$ cat src/rtl/alu_rr_scheduler_if.sv
// alu_rr_scheduler_if: requester-side and ALU-side bundle for the round-robin ALU scheduler
interface alu_rr_scheduler_if #(
  parameter int NUM_REQ   = 4,
  parameter int WIDTH     = 8,
  parameter int CMD_WIDTH = 4
);
  logic [NUM_REQ-1:0]           req;
  logic [NUM_REQ*WIDTH-1:0]     req_opa;
  logic [NUM_REQ*WIDTH-1:0]     req_opb;
  logic [NUM_REQ*CMD_WIDTH-1:0] req_cmd;
  logic [NUM_REQ-1:0]           req_mode;
  logic [NUM_REQ-1:0]           req_cin;
  logic [NUM_REQ*2-1:0]         req_inp_valid;
  logic [NUM_REQ-1:0]           gnt;
  logic [NUM_REQ-1:0]           rsp_valid;
  logic [2*WIDTH-1:0]           rsp_res;
  logic [5:0]                   rsp_flags;
  logic                         busy;
  logic [WIDTH-1:0]             alu_opa;
  logic [WIDTH-1:0]             alu_opb;
  logic [CMD_WIDTH-1:0]         alu_cmd;
  logic                         alu_mode;
  logic                         alu_cin;
  logic                         alu_ce;
  logic [1:0]                   alu_inp_valid;
  logic [2*WIDTH-1:0]           alu_res;
  logic [5:0]                   alu_flags;
  modport sched (
    input  req, req_opa, req_opb, req_cmd, req_mode, req_cin, req_inp_valid, alu_res, alu_flags,
    output gnt, rsp_valid, rsp_res, rsp_flags, busy,
           alu_opa, alu_opb, alu_cmd, alu_mode, alu_cin, alu_ce, alu_inp_valid
  );
  modport master (
    output req, req_opa, req_opb, req_cmd, req_mode, req_cin, req_inp_valid, alu_res, alu_flags,
    input  gnt, rsp_valid, rsp_res, rsp_flags, busy,
           alu_opa, alu_opb, alu_cmd, alu_mode, alu_cin, alu_ce, alu_inp_valid
  );
endinterface

$ cat src/rtl/alu_rr_scheduler.sv
// alu_rr_scheduler: round-robin sharing of one ALU among NUM_REQ requesters, one operation in flight
module alu_rr_scheduler #(
  parameter int NUM_REQ   = 4,
  parameter int WIDTH     = 8,
  parameter int CMD_WIDTH = 4,
  parameter int ALU_LAT   = 1,
  parameter int MUL_LAT   = 2
) (
  input logic               i_clk,
  input logic               i_rst_n,
  alu_rr_scheduler_if.sched bus
);
  localparam int PW = $clog2(NUM_REQ);
  typedef enum logic [1:0] {IDLE, ISSUE, WAIT, RESP} state_t;
  state_t               r_state, w_next;
  logic [PW-1:0]        r_ptr, r_owner, w_sel;
  logic                 w_any, w_act;
  int                   w_idx;
  logic [WIDTH-1:0]     r_opa, r_opb;
  logic [CMD_WIDTH-1:0] r_cmd;
  logic                 r_mode, r_cin;
  logic [1:0]           r_iv;
  logic [7:0]           r_cnt;
  logic [2*WIDTH-1:0]   r_res;
  logic [5:0]           r_flags;
  // first requester at or after the pointer, wrapping
  always_comb begin
    w_sel = '0;
    w_any = 1'b0;
    w_idx = 0;
    for (int k = 0; k < NUM_REQ; k++) begin
      w_idx = int'(r_ptr) + k;
      if (w_idx >= NUM_REQ) w_idx = w_idx - NUM_REQ;
      if (!w_any && bus.req[w_idx]) begin
        w_any = 1'b1;
        w_sel = PW'(w_idx);
      end
    end
  end
  always_comb begin
    w_next = r_state;
    case (r_state)
      IDLE:    w_next = w_any ? ISSUE : IDLE;
      ISSUE:   w_next = WAIT;
      WAIT:    w_next = (r_cnt == 8'd1) ? RESP : WAIT;
      default: w_next = IDLE;
    endcase
  end
  always_ff @(posedge i_clk or negedge i_rst_n) begin
    if (!i_rst_n) begin
      r_state <= IDLE;
      r_ptr   <= '0;
      r_owner <= '0;
      r_opa   <= '0;
      r_opb   <= '0;
      r_cmd   <= '0;
      r_mode  <= 1'b0;
      r_cin   <= 1'b0;
      r_iv    <= 2'b00;
      r_cnt   <= '0;
      r_res   <= '0;
      r_flags <= '0;
    end else begin
      r_state <= w_next;
      if (r_state == IDLE && w_any) begin
        r_owner <= w_sel;
        r_ptr   <= (w_sel == PW'(NUM_REQ - 1)) ? '0 : w_sel + 1'b1;
        r_opa   <= bus.req_opa[w_sel*WIDTH +: WIDTH];
        r_opb   <= bus.req_opb[w_sel*WIDTH +: WIDTH];
        r_cmd   <= bus.req_cmd[w_sel*CMD_WIDTH +: CMD_WIDTH];
        r_mode  <= bus.req_mode[w_sel];
        r_cin   <= bus.req_cin[w_sel];
        r_iv    <= bus.req_inp_valid[w_sel*2 +: 2];
      end
      if (r_state == ISSUE)
        r_cnt <= (r_mode && (r_cmd == CMD_WIDTH'(9) || r_cmd == CMD_WIDTH'(10))) ? 8'(MUL_LAT) : 8'(ALU_LAT);
      if (r_state == WAIT) begin
        r_cnt <= r_cnt - 8'd1;
        if (r_cnt == 8'd1) begin
          r_res   <= bus.alu_res;
          r_flags <= bus.alu_flags;
        end
      end
    end
  end
  assign w_act             = (r_state == ISSUE) || (r_state == WAIT);
  assign bus.gnt           = (i_rst_n && r_state == IDLE && w_any) ? NUM_REQ'(1) << w_sel : '0;
  assign bus.rsp_valid     = (r_state == RESP) ? NUM_REQ'(1) << r_owner : '0;
  assign bus.rsp_res       = r_res;
  assign bus.rsp_flags     = r_flags;
  assign bus.busy          = r_state != IDLE;
  assign bus.alu_ce        = w_act;
  assign bus.alu_opa       = w_act ? r_opa : '0;
  assign bus.alu_opb       = w_act ? r_opb : '0;
  assign bus.alu_cmd       = w_act ? r_cmd : '0;
  assign bus.alu_mode      = w_act && r_mode;
  assign bus.alu_cin       = w_act && r_cin;
  assign bus.alu_inp_valid = w_act ? r_iv : 2'b00;
endmodule

$ cat src/flat_wrapper.sv
// flat-port wrapper written by rule: the top's interface ports become plain ports
module alu_rr_scheduler_flat 
#(
  parameter int NUM_REQ   = 4,
  parameter int WIDTH     = 8,
  parameter int CMD_WIDTH = 4,
  parameter int ALU_LAT   = 1,
  parameter int MUL_LAT   = 2
)
  (i_clk, i_rst_n, bus_req, bus_req_opa, bus_req_opb, bus_req_cmd, bus_req_mode, bus_req_cin, bus_req_inp_valid, bus_alu_res, bus_alu_flags, bus_gnt, bus_rsp_valid, bus_rsp_res, bus_rsp_flags, bus_busy, bus_alu_opa, bus_alu_opb, bus_alu_cmd, bus_alu_mode, bus_alu_cin, bus_alu_ce, bus_alu_inp_valid);
  alu_rr_scheduler_if #(.NUM_REQ(NUM_REQ), .WIDTH(WIDTH), .CMD_WIDTH(CMD_WIDTH)) bus_i ();
  input logic i_clk;
  input logic i_rst_n;
  input wire logic [$bits(bus_i.req)-1:0] bus_req;
  input wire logic [$bits(bus_i.req_opa)-1:0] bus_req_opa;
  input wire logic [$bits(bus_i.req_opb)-1:0] bus_req_opb;
  input wire logic [$bits(bus_i.req_cmd)-1:0] bus_req_cmd;
  input wire logic [$bits(bus_i.req_mode)-1:0] bus_req_mode;
  input wire logic [$bits(bus_i.req_cin)-1:0] bus_req_cin;
  input wire logic [$bits(bus_i.req_inp_valid)-1:0] bus_req_inp_valid;
  input wire logic [$bits(bus_i.alu_res)-1:0] bus_alu_res;
  input wire logic [$bits(bus_i.alu_flags)-1:0] bus_alu_flags;
  output wire logic [$bits(bus_i.gnt)-1:0] bus_gnt;
  output wire logic [$bits(bus_i.rsp_valid)-1:0] bus_rsp_valid;
  output wire logic [$bits(bus_i.rsp_res)-1:0] bus_rsp_res;
  output wire logic [$bits(bus_i.rsp_flags)-1:0] bus_rsp_flags;
  output wire logic [$bits(bus_i.busy)-1:0] bus_busy;
  output wire logic [$bits(bus_i.alu_opa)-1:0] bus_alu_opa;
  output wire logic [$bits(bus_i.alu_opb)-1:0] bus_alu_opb;
  output wire logic [$bits(bus_i.alu_cmd)-1:0] bus_alu_cmd;
  output wire logic [$bits(bus_i.alu_mode)-1:0] bus_alu_mode;
  output wire logic [$bits(bus_i.alu_cin)-1:0] bus_alu_cin;
  output wire logic [$bits(bus_i.alu_ce)-1:0] bus_alu_ce;
  output wire logic [$bits(bus_i.alu_inp_valid)-1:0] bus_alu_inp_valid;
  assign bus_i.req = bus_req;
  assign bus_i.req_opa = bus_req_opa;
  assign bus_i.req_opb = bus_req_opb;
  assign bus_i.req_cmd = bus_req_cmd;
  assign bus_i.req_mode = bus_req_mode;
  assign bus_i.req_cin = bus_req_cin;
  assign bus_i.req_inp_valid = bus_req_inp_valid;
  assign bus_i.alu_res = bus_alu_res;
  assign bus_i.alu_flags = bus_alu_flags;
  assign bus_gnt = bus_i.gnt;
  assign bus_rsp_valid = bus_i.rsp_valid;
  assign bus_rsp_res = bus_i.rsp_res;
  assign bus_rsp_flags = bus_i.rsp_flags;
  assign bus_busy = bus_i.busy;
  assign bus_alu_opa = bus_i.alu_opa;
  assign bus_alu_opb = bus_i.alu_opb;
  assign bus_alu_cmd = bus_i.alu_cmd;
  assign bus_alu_mode = bus_i.alu_mode;
  assign bus_alu_cin = bus_i.alu_cin;
  assign bus_alu_ce = bus_i.alu_ce;
  assign bus_alu_inp_valid = bus_i.alu_inp_valid;
  alu_rr_scheduler #(.NUM_REQ(NUM_REQ), .WIDTH(WIDTH), .CMD_WIDTH(CMD_WIDTH), .ALU_LAT(ALU_LAT), .MUL_LAT(MUL_LAT)) u_core (.i_clk(i_clk), .i_rst_n(i_rst_n), .bus(bus_i));
endmodule
$ cat config.mk
export PLATFORM = asap7
export DESIGN_NAME = alu_rr_scheduler_flat
export DESIGN_NICKNAME = d
export VERILOG_FILES = /design/src/rtl/alu_rr_scheduler_if.sv /design/src/rtl/alu_rr_scheduler.sv /design/src/flat_wrapper.sv
export SDC_FILE = /design/constraint.sdc
export NUM_CORES = 1
export LEC_CHECK = 0
export ABC_AREA = 1
export BUFFER_PORTS_ARGS = -buffer_cell BUFx3_ASAP7_75t_R
export CORE_ASPECT_RATIO = 2
export CORE_UTILIZATION = 45
export CORNER = TC
export DETAILED_ROUTE_END_ITERATION = 8
export PLACE_DENSITY = 0.87
export SLEW_MARGIN = 20
export SYNTH_ARGS = -nofsm -noshare
export SYNTH_HDL_FRONTEND = slang
export SYNTH_SLANG_ARGS = --single-unit
$ cat constraint.sdc
# times in ps, capacitances in fF
create_clock -name i_clk -period 340 [get_ports i_clk]
set_input_delay 34 -clock i_clk [delete_from_list [all_inputs] [get_ports i_clk]]
set_output_delay 34 -clock i_clk [all_outputs]
set_load 0.5 [all_outputs]
==> metrics.txt, run 1 <==
Via density 6.12; FF+latch count, synth 60; min Tclk post-route 414 ps; IO buf count 179; Final setup viols 30; gr usage total 10.9%; global route overflow 0; Routed WL per cell between 1.5 and 2 um; Clock Pin Slew Worst Setup and Hold Paths 22 ps; routability cong. 0.554; Worst path slowest cell DFFASRHQNx1; simple logic cell fraction of the synthesized area 29.7%; number of buffer and inverter stages on the critical path 5; Clock Path Buffers 2; Critical Path Fanout Max 7; first-pass GRT wire length between 2000 and 3000 um; WP data arrival 380 ps; sequential area share after synthesis about 34%; Die Width 10.7 um; Synth Area per Inst 0.127 um^2; fraction of registers with async set or reset after synthesis 100%; fin area just under 100 um^2; Root Driver BUFx4; drt first pass iters 4; CTS tree done; diode count 0; DR vias 5,947; Netlist cell types 30; main combinational cell family by area after synthesis simple AND/OR/NAND/NOR gates; Place WS -22.1 ps; H-tree levels 3; share of layout cells above drive strength 1 between 40 and 50%; largest net degree at the start of global routing 47; die outline height 19.3 um; Final Hold Fails 0; Final Net Count 965; kind of critical path reg -> out; Area Growth Syn to Fin 46.9%; Yosys top cell by area DFFASRHQNx1; final core utilization 67.9%; Max transition margin 52.4%; commonest cells in the netlist 76 x AOI21x1, 76 x NOR2x1, 64 x NAND2x1; CP cell instances BUFx6f > XOR2x2 > INVx4 > NAND2x2 > NAND2x2 > BUFx3 > OAI21x1 > OAI21x1 > BUFx3 > NOR2x2 > AND3x1 > BUFx3; failing checks negative setup slack; clock sinks 60; core area 146 um^2; yosys warns 1; Post-DRT Antenna Nets 0; Fillers 691; Fin Hold WS 3.10 ps; Setup crit end kind output port; Worst Tran Pin Value 152 ps; type of the most critical hold path in -> reg; final period utilization 122%; f_max 2420 MHz; dpl cell area 91.3 um^2; DR DRC count 0; post-route clock skew 4.48 ps; die area 206 um^2; HPWL after DPL 1420 um; critical path's largest stage delay 62 ps; Initial Utilization 46.2%; status finished, violations left; Mapped Cells 530; Boundary Pins 180; crit-path most repeated cell BUFx3; Clock Latency Late Sink 62 ps; total CTS buffers 9; vias in the first global route slightly below 6,000; Post-Route WL 1830 um; area of the mapped netlist a little under 70 um^2; predominant post-synthesis flop cell DFFASRHQNx1; Multi-input gate area 39.4 um^2; XOR/XNOR share of the synthesized area 0.475%; CP required between 300 and 400 ps; post-synthesis compound-gate area fraction 27.0%; Max Slew Vio Count 0; setup slack after layout -73.8 ps; MaxCap Viol Count 0; Largest delay share family, worst path buffers and inverters; Synth area leaders DFFASRHQNx1 34%, AOI21x1 13%, NOR2x1 9.9%, OAI21x1 9.2%, NAND2x1 8.3%; Reg area between 20 and 25 um^2; num rows 63; RSZ-0062 raised after global routing yes; post-synthesis adder-cell area fraction 0%; crit path launch type flip-flop; First DRT Iteration DRCs 96; Yosys top cell area share 33.7%
## layout by cell type, fill, tap and decap left out, types with 2 or more instances in the layout
cell type    synthesis  final
BUFx12f              4      6
OAI21x1             53     53
INVx3                0      2
AND2x2              33     33
AOI21x1             76     76
BUFx6f               7     17
BUFx2               17     24
BUFx8                0      2
BUFx4f               3      2
INVx1               46     44
BUFx4                0      9
BUFx10               0      3
AO221x1              2      2
AND3x1              32     32
OR3x1                2      2
AND4x1               3      3
NAND2x1             64     52
NAND2x2              3     15
AO21x1              30     30
DFFASRHQNx1         60     60
INVx2                2      4
NOR2x2               2      3
NOR3x1               2      2
NOR2x1              76     75
BUFx3                3    224
TIEHIx1              1     60
## stage by stage
stage	cells	TNS, ps
3_3_place_gp	912	-280
5_1_grt	972	-1537
4_1_cts	950	-895
3_5_place_dp	912	-514
6_report	972	-1219
2_1_floorplan	589	-41.4
## cell families (layout without fill, tap and decap cells)
group	after synthesis	in the layout
other cells	1	60
compound gates	163	163
buf+inv	83	340
simple gates	221	221
xor+xnor	2	2
flops	60	60
## worst paths after layout
path / start / endpoint / slack (ps) / depth (start not counted)
max in group asynchronous: i_rst_n / u_core.r_cnt[2] / 271 / 3
hold / removal: bus_req_opa[26] / u_core.r_opa[2] / 3 / 5
setup reg to reg: u_core.r_ptr[0] / u_core.r_cmd[3] / -58 / 16
hold reg to reg: u_core.r_owner[0] / u_core.r_owner[0] / 68 / 1
min in group asynchronous: i_rst_n / u_core.r_iv[0] / 15 / 3
setup / recovery: u_core.r_ptr[0] / bus_gnt[3] / -74 / 12
## layout make-up
| type | instances | share of cell area, % |
|---|---|---|
| Tie cell | 60 | 2.65 |
| Sequential cell | 60 | 22.9 |
| Clock buffer | 14 | 1.79 |
| Inverter | 49 | 2.27 |
| Timing Repair Buffer | 275 | 26.7 |
| Multi-Input combinational cell | 386 | 39.8 |
| Clock inverter | 2 | 0.147 |
| Tap cell | 126 | 3.71 |
## worst register-to-register path, delay by kind of cell (launching register included)
kind	cells	stage delay [ps]
simple gates	5	82
xor+xnor	1	44
flops	1	62
compound gates	2	41
buf+inv	8	152
## sequential cells by signal (all words and copies together), names as in the netlist
name / cells
u_core.r_mode: 1
u_core.r_ptr: 2
u_core.r_iv: 2
u_core.r_opa: 8
u_core.r_cin: 1
u_core.r_cmd: 4
u_core.r_opb: 8
u_core.bus.rsp_flags: 6
u_core.bus.rsp_res: 16
u_core.r_state: 2
u_core.r_owner: 2
u_core.r_cnt: 8
## repair_timing
| item | in CTS | in global routing |
|---|---|---|
| endpoints found under the setup margin | 29 | 48 |
| endpoints found under the hold margin | 24 | 11 |
| gates cloned | 4 | 1 |
| pin swaps | 4 | 21 |
| gates resized for setup | 17 | 18 |
| hold buffers | 12 | 11 |
| setup buffers | 6 | 10 |
## per-layer routing
metal | share of wire (%) | track usage (%) | wire, um | vias to the layer above
M1 | - | - | - | 2287
M2 | 28 | 19.5 | 522 | 3162
M3 | 56 | 25.0 | 1030 | 394
M4 | 9.5 | 3.30 | 174 | 104
M5 | 5.9 | 4.93 | 108 | 0
M6 | 0 | 0 | 0 | 0
M7 | 0 | 0 | 0 | -
Power of run 1 is left out: the tool's default activity adds up to more than one toggle a clock period on the data nets, which glitch-free logic cannot reach.
==> inputs of run 2 (changes only) <==
BUFFER_PORTS_ARGS = not set   (was -buffer_cell BUFx3_ASAP7_75t_R)
DONT_BUFFER_PORTS = 1   (was not set)
PLACE_DENSITY = 0.75   (was 0.87)
==> run 2 against run 1 <==
The flow still finishes with violations (negative setup slack). Register-to-register slack better by 22 ps. Maximum frequency is 1.5% higher. Routed wire length is 6.3% higher. Worst hold slack better by 1.3 ps. Global-route usage is 0.66 points higher. Flip-flop and latch count stayed put. Count of clock-buffer cells in the layout is 2 lower. Cell area is 8.1% lower. First-iteration DRC count is 27% lower. Utilization is 5.5 points lower. Non-clock buffer count is 84 lower. Cell count is 8.7% lower. Critical path type unchanged.
==> metrics.txt, run 2 (synthesis gave the netlist of run 1 again) <==
status finished, violations left; failing checks negative setup slack; number of buffer and inverter stages on the critical path 3 (-2); Largest delay share family, worst path simple AND/OR/NAND/NOR gates; Area Growth Syn to Fin 35.0%; Worst path slowest cell DFFASRHQNx1; Clock Pin Slew Worst Setup and Hold Paths 23 ps (about the same); Clock Latency Late Sink 63 ps (about the same); HPWL after DPL 1340 um (-5.5%); DR DRC count 0 (unchanged); min Tclk post-route 407 ps (-6.30 ps); CP cell instances BUFx6f > XOR2x2 > OAI21x1 > NAND2x2 > NAND2x2 > BUFx3 > OAI21x1 > NOR2x2 > BUFx6f > NOR2x2 > AND3x1; Setup crit end kind output port; Via density 6.45 (+5.4%); largest net degree at the start of global routing 44 (-6.4%); Multi-input gate area 39.6 um^2 (+0.55%); Max transition margin 52.4% (about the same); num rows 63 (unchanged); setup slack after layout -67.5 ps (+6.30 ps); Root Driver BUFx4; Die Width 10.7 um (unchanged); total stage count of the critical path 11 (-1); worst r2r path cells 14 (-2); Reg area 22.7 um^2 (unchanged); IO buf count 0 (-100%); kind of critical path reg -> out; Worst Tran Pin Value 152 ps (+0.141 ps); Largest register FFs 16 (unchanged); type of the most critical hold path in -> reg; worst hold path stage count 3 (-2); Place WS -18.8 ps (+3.33 ps); Initial Utilization 46.2% (unchanged); routability cong. 0.595 (+7.4%); Boundary Pins 180 (unchanged); First DRT Iteration DRCs 70 (-27%); f_max 2450 MHz (+1.5%); die area 206 um^2 (unchanged); final std cells w/o fill 887 (-8.7%); gr usage total 11.6% (+0.66 points); commonest cells after routing, fill and taps aside 128 x BUFx2, 76 x AOI21x1, 71 x NOR2x1, 60 x DFFASRHQNx1, 60 x TIEHIx1; CTS tree done; first-pass GRT wire length 2950 um (+4.9%); RSZ-0062 raised after global routing yes; Critical Path Fanout Max 6 (-1); Post-DRT Antenna Nets 0 (unchanged); diode count 0 (unchanged); Final setup viols 29 (-3.3%); Final Net Count 881 (-8.7%); commonest non-fill, non-tap cell in the layout BUFx2; share of layout cells above drive strength 1 35.2% (-6.3 points); WP data arrival 373 ps (-6 ps); CP required 306 ps (about the same); crit path launch type flip-flop; vias in the first global route 5,673 (-2.1%); Max Slew Vio Count 0 (unchanged); Routed WL per cell 2.20 um (+17%); die outline height 19.3 um (unchanged); H-tree levels 3 (unchanged); critical path's largest stage delay 63 ps (about the same); core area 146 um^2 (unchanged); clock sinks 60 (unchanged); DR vias 5,721 (-3.8%); total CTS buffers 9 (unchanged); Fillers 601 (-13%); Clock Path Buffers 2 (unchanged); drt first pass iters 4 (unchanged); Placed Cells 724 (-21%); MaxCap Viol Count 0 (unchanged); Post-Route WL 1950 um (+6.3%); global route overflow 0 (unchanged); Final Hold Fails 0 (unchanged); final period utilization 120% (-1.9 points); post-route clock skew 4.58 ps (+0.0937 ps)
## run 2: layout make-up
type                       count  area share [%]
multi-input combinational    386            43.5
sequential                    60            25.0
timing repair buffer         191            20.3
tap                          126            4.03
tie                           60            2.88
inverter                      49            2.43
clock buffer                  12            1.58
clock inverter                 3           0.272
## run 2: timing repair
item	in CTS	in global routing
setup buffers	10	6
pin swaps	11	15
hold buffers	128	1
endpoints found under the hold margin	106	1
setup endpoints to repair	29	29
cloned	4	0
## run 2: layer usage
metal	wire length (um)	GRT usage [%]	share of wire (%)	up-vias
M7	0	0	0	-
M6	0	0	0	0
M5	132	4.97	6.8	0
M4	227	3.82	12	121
M3	1060	26.5	54	465
M2	532	20.6	27	3016
M1	-	-	-	2119
## run 2: path summary, 6_finish.rpt
path / start / endpoint / slack [ps]
max in group asynchronous: i_rst_n / u_core.bus.rsp_res[9] / 255
worst max-delay path: u_core.r_ptr[0] / bus_gnt[3] / -67
worst max register to register: u_core.r_ptr[0] / u_core.r_opb[0] / -36
worst min register to register: u_core.r_owner[0] / u_core.r_owner[0] / 67
worst min-delay path: bus_alu_res[3] / u_core.bus.rsp_res[3] / 4
min in group asynchronous: i_rst_n / u_core.bus.rsp_res[12] / 7
## run 2: worst reg2reg max path, delay by kind of cell (launching register included)
family	cells	stage delay (ps)
AOI/OAI and AO/OA	4	68
DFF	1	63
and+or+nand+nor	4	73
buffers and inverters	5	108
xor gates and xnor gates	1	44
## run 2: through the flow
step	TNS, ps	area [um^2]	utilization (%)	hold slack (ps)
global placement	-199	75.3	51.6	14.6
global route	-1249	91.1	62.4	0.315
detailed placement	-380	75.3	51.6	15.4
floorplan	-41.4	70.2	-	12.8
CTS	-689	89.9	61.6	0.106
finish	-980	91.1	62.4	4.35
Power of run 2 is left out for the same reason.
==> inputs of run 3 (changes only) <==
CELL_PAD_IN_SITES_DETAIL_PLACEMENT = 2   (was not set)
CELL_PAD_IN_SITES_GLOBAL_PLACEMENT = 2   (was not set)
CORE_UTILIZATION = 35   (was 45)
PLACE_DENSITY = 0.89   (was 0.75)
==> run 3 against run 2 <==
The flow still finishes with violations (negative setup slack). Die area rose by 24%. Flip-flop and latch count did not move. Via count rose by 10%. Non-clock buffer count rose by 27. Count of clock-buffer cells in the layout rose by 3. First-iteration DRC count rose by 49%. Worst hold slack got worse by 0.96 ps. Critical path type unchanged.
==> metrics.txt, run 3 (synthesis gave the netlist of run 1 again) <==
status finished, violations left; failing checks negative setup slack; Clock Path Buffers 2 (unchanged); type of the most critical hold path in -> reg; min Tclk post-route 416 ps (+8.20 ps); share of layout cells above drive strength 1 37.9% (+2.7 points); Fillers 1,292 (+110%); diode count 0 (unchanged); Final Hold Fails 0 (unchanged); Crit Reg-Reg Startpoint u_core.r_ptr[0]; Clock Latency Late Sink 64 ps (about the same); Post-DRT Antenna Nets 0 (unchanged); worst r2r path cells 17 (+3); Largest register FFs 16 (unchanged); final core utilization 49.8% (-13 points); IO buf count 0 (unchanged); largest net degree at the start of global routing 37 (-16%); gr usage total 13.5% (+1.9 points); Max transition margin 49.7% (-2.6 points); num rows 72 (+14%); Via density 6.78 (+5.1%); commonest cells after routing, fill and taps aside 138 x BUFx2, 76 x AOI21x1, 69 x NOR2x1, 60 x DFFASRHQNx1, 60 x TIEHIx1; Area Growth Syn to Fin 40.4%; core area 190 um^2 (+30%); global route overflow 0 (unchanged); Boundary Pins 180 (unchanged); post-route clock skew 5.12 ps (+0.546 ps); commonest non-fill, non-tap cell in the layout BUFx2; routability cong. 0.563 (-5.4%); Worst Tran Pin Value 161 ps (+8.41 ps); Die Width 11.8 um (+11%); DR vias 6,319 (+10%); drt first pass iters 4 (unchanged); CP required 306 ps (about the same); Root Driver BUFx4; crit path launch type flip-flop; clock sinks 60 (unchanged); Setup crit end kind output port; setup slack after layout -75.7 ps (-8.20 ps); Fin Hold WS 3.39 ps (-0.965 ps); MaxCap Viol Count 0 (unchanged); CTS tree done; Final Net Count 908 (+3.1%); HPWL after DPL 1620 um (+21%); die outline height 21.6 um (+12%); H-tree levels 3 (unchanged); Critical Path Fanout Max 4 (-2); vias in the first global route 6,212 (+9.5%); Worst Hold Launch bus_alu_res[3]; DR DRC count 0 (unchanged); RSZ-0062 raised after global routing yes; Max Slew Vio Count 0 (unchanged); Setup crit start u_core.r_ptr[0]; First DRT Iteration DRCs 104 (+49%); f_max 2410 MHz (-2.0%); first-pass GRT wire length 4080 um (+38%); final period utilization 122% (+2.4 points); Final setup viols 31 (+6.9%); total CTS buffers 9 (unchanged); WP data arrival 382 ps (+8 ps); die area 256 um^2 (+24%); Clock Pin Slew Worst Setup and Hold Paths 21 ps (-2 ps); Routed WL per cell 3.08 um (+40%); Initial Utilization 35.5% (-11 points); Post-Route WL 2880 um (+48%); worst hold path stage count 3 (unchanged); kind of critical path reg -> out
run 3: cell types whose count changed in the layout (fill, tap and decap cells not counted), moves of 2 or more:
cell    before  now
NOR2x2       7    9
BUFx6f      12   23
BUFx3       36   44
NOR2x1      71   69
INVx1       46   44
BUFx2      128  138
run 3: final timing paths:
| path | slack (ps) | to |
|---|---|---|
| setup / recovery | -76 | bus_gnt[3] |
| hold / removal | 3 | u_core.bus.rsp_res[3] |
| setup reg to reg | -72 | u_core.r_opa[1] |
| hold reg to reg | 71 | u_core.r_owner[0] |
| max in group asynchronous | 246 | u_core.bus.rsp_res[11] |
| min in group asynchronous | 6 | u_core.r_opb[7] |
run 3: per-layer routing:
layer	vias to the layer above	GRT usage [%]	wire length, um
M1	2173	-	-
M2	3500	24.8	874
M3	516	30.2	1560
M4	130	5.12	285
M5	0	5.16	158
M6	0	0	0
M7	-	0	0
run 3: layout make-up:
| cell class | count | area, um^2 | share of cell area [%] |
|---|---|---|---|
| timing repair buffer | 218 | 21.2 | 22.4 |
| multi-input combinational | 386 | 39.8 | 42.0 |
| clock buffer | 15 | 1.82 | 1.92 |
| tie | 60 | 2.62 | 2.77 |
| inverter | 49 | 2.26 | 2.39 |
| tap | 144 | 4.20 | 4.43 |
| sequential | 60 | 22.7 | 24.0 |
run 3: what timing repair did:
| action | in CTS | in global routing |
|---|---|---|
| hold buffers | 134 | 3 |
| setup endpoints to repair | 48 | 32 |
| pin swaps | 38 | 44 |
| gates cloned | 9 | 3 |
| setup buffers | 27 | 12 |
| hold endpoints to repair | 106 | 3 |
run 3: worst max-delay path: stages, from the launching register on:
cell         delay [ps]
DFFASRHQNx1          63
BUFx6f               25
XOR2x2               44
OAI21x1              21
NAND2x2              24
NAND2x2              16
BUFx6f               21
OAI21x1              17
NOR2x2               20
BUFx6f               22
NOR2x2               10
AND3x1               28
run 3: metrics by stage:
stage                     instance area, um^2  setup TNS [ps]  instances  setup slack [ps]
final                                    94.7           -1795        932             -75.7
after global routing                     94.7           -2055        932             -85.5
after CTS                                93.4           -1590        921             -69.8
after detailed placement                 75.2            -699        738             -32.9
after global placement                   75.2            -381        738             -22.6
after floorplan                          70.2           -41.4        589             -2.50
Power of run 3 is left out for the same reason.
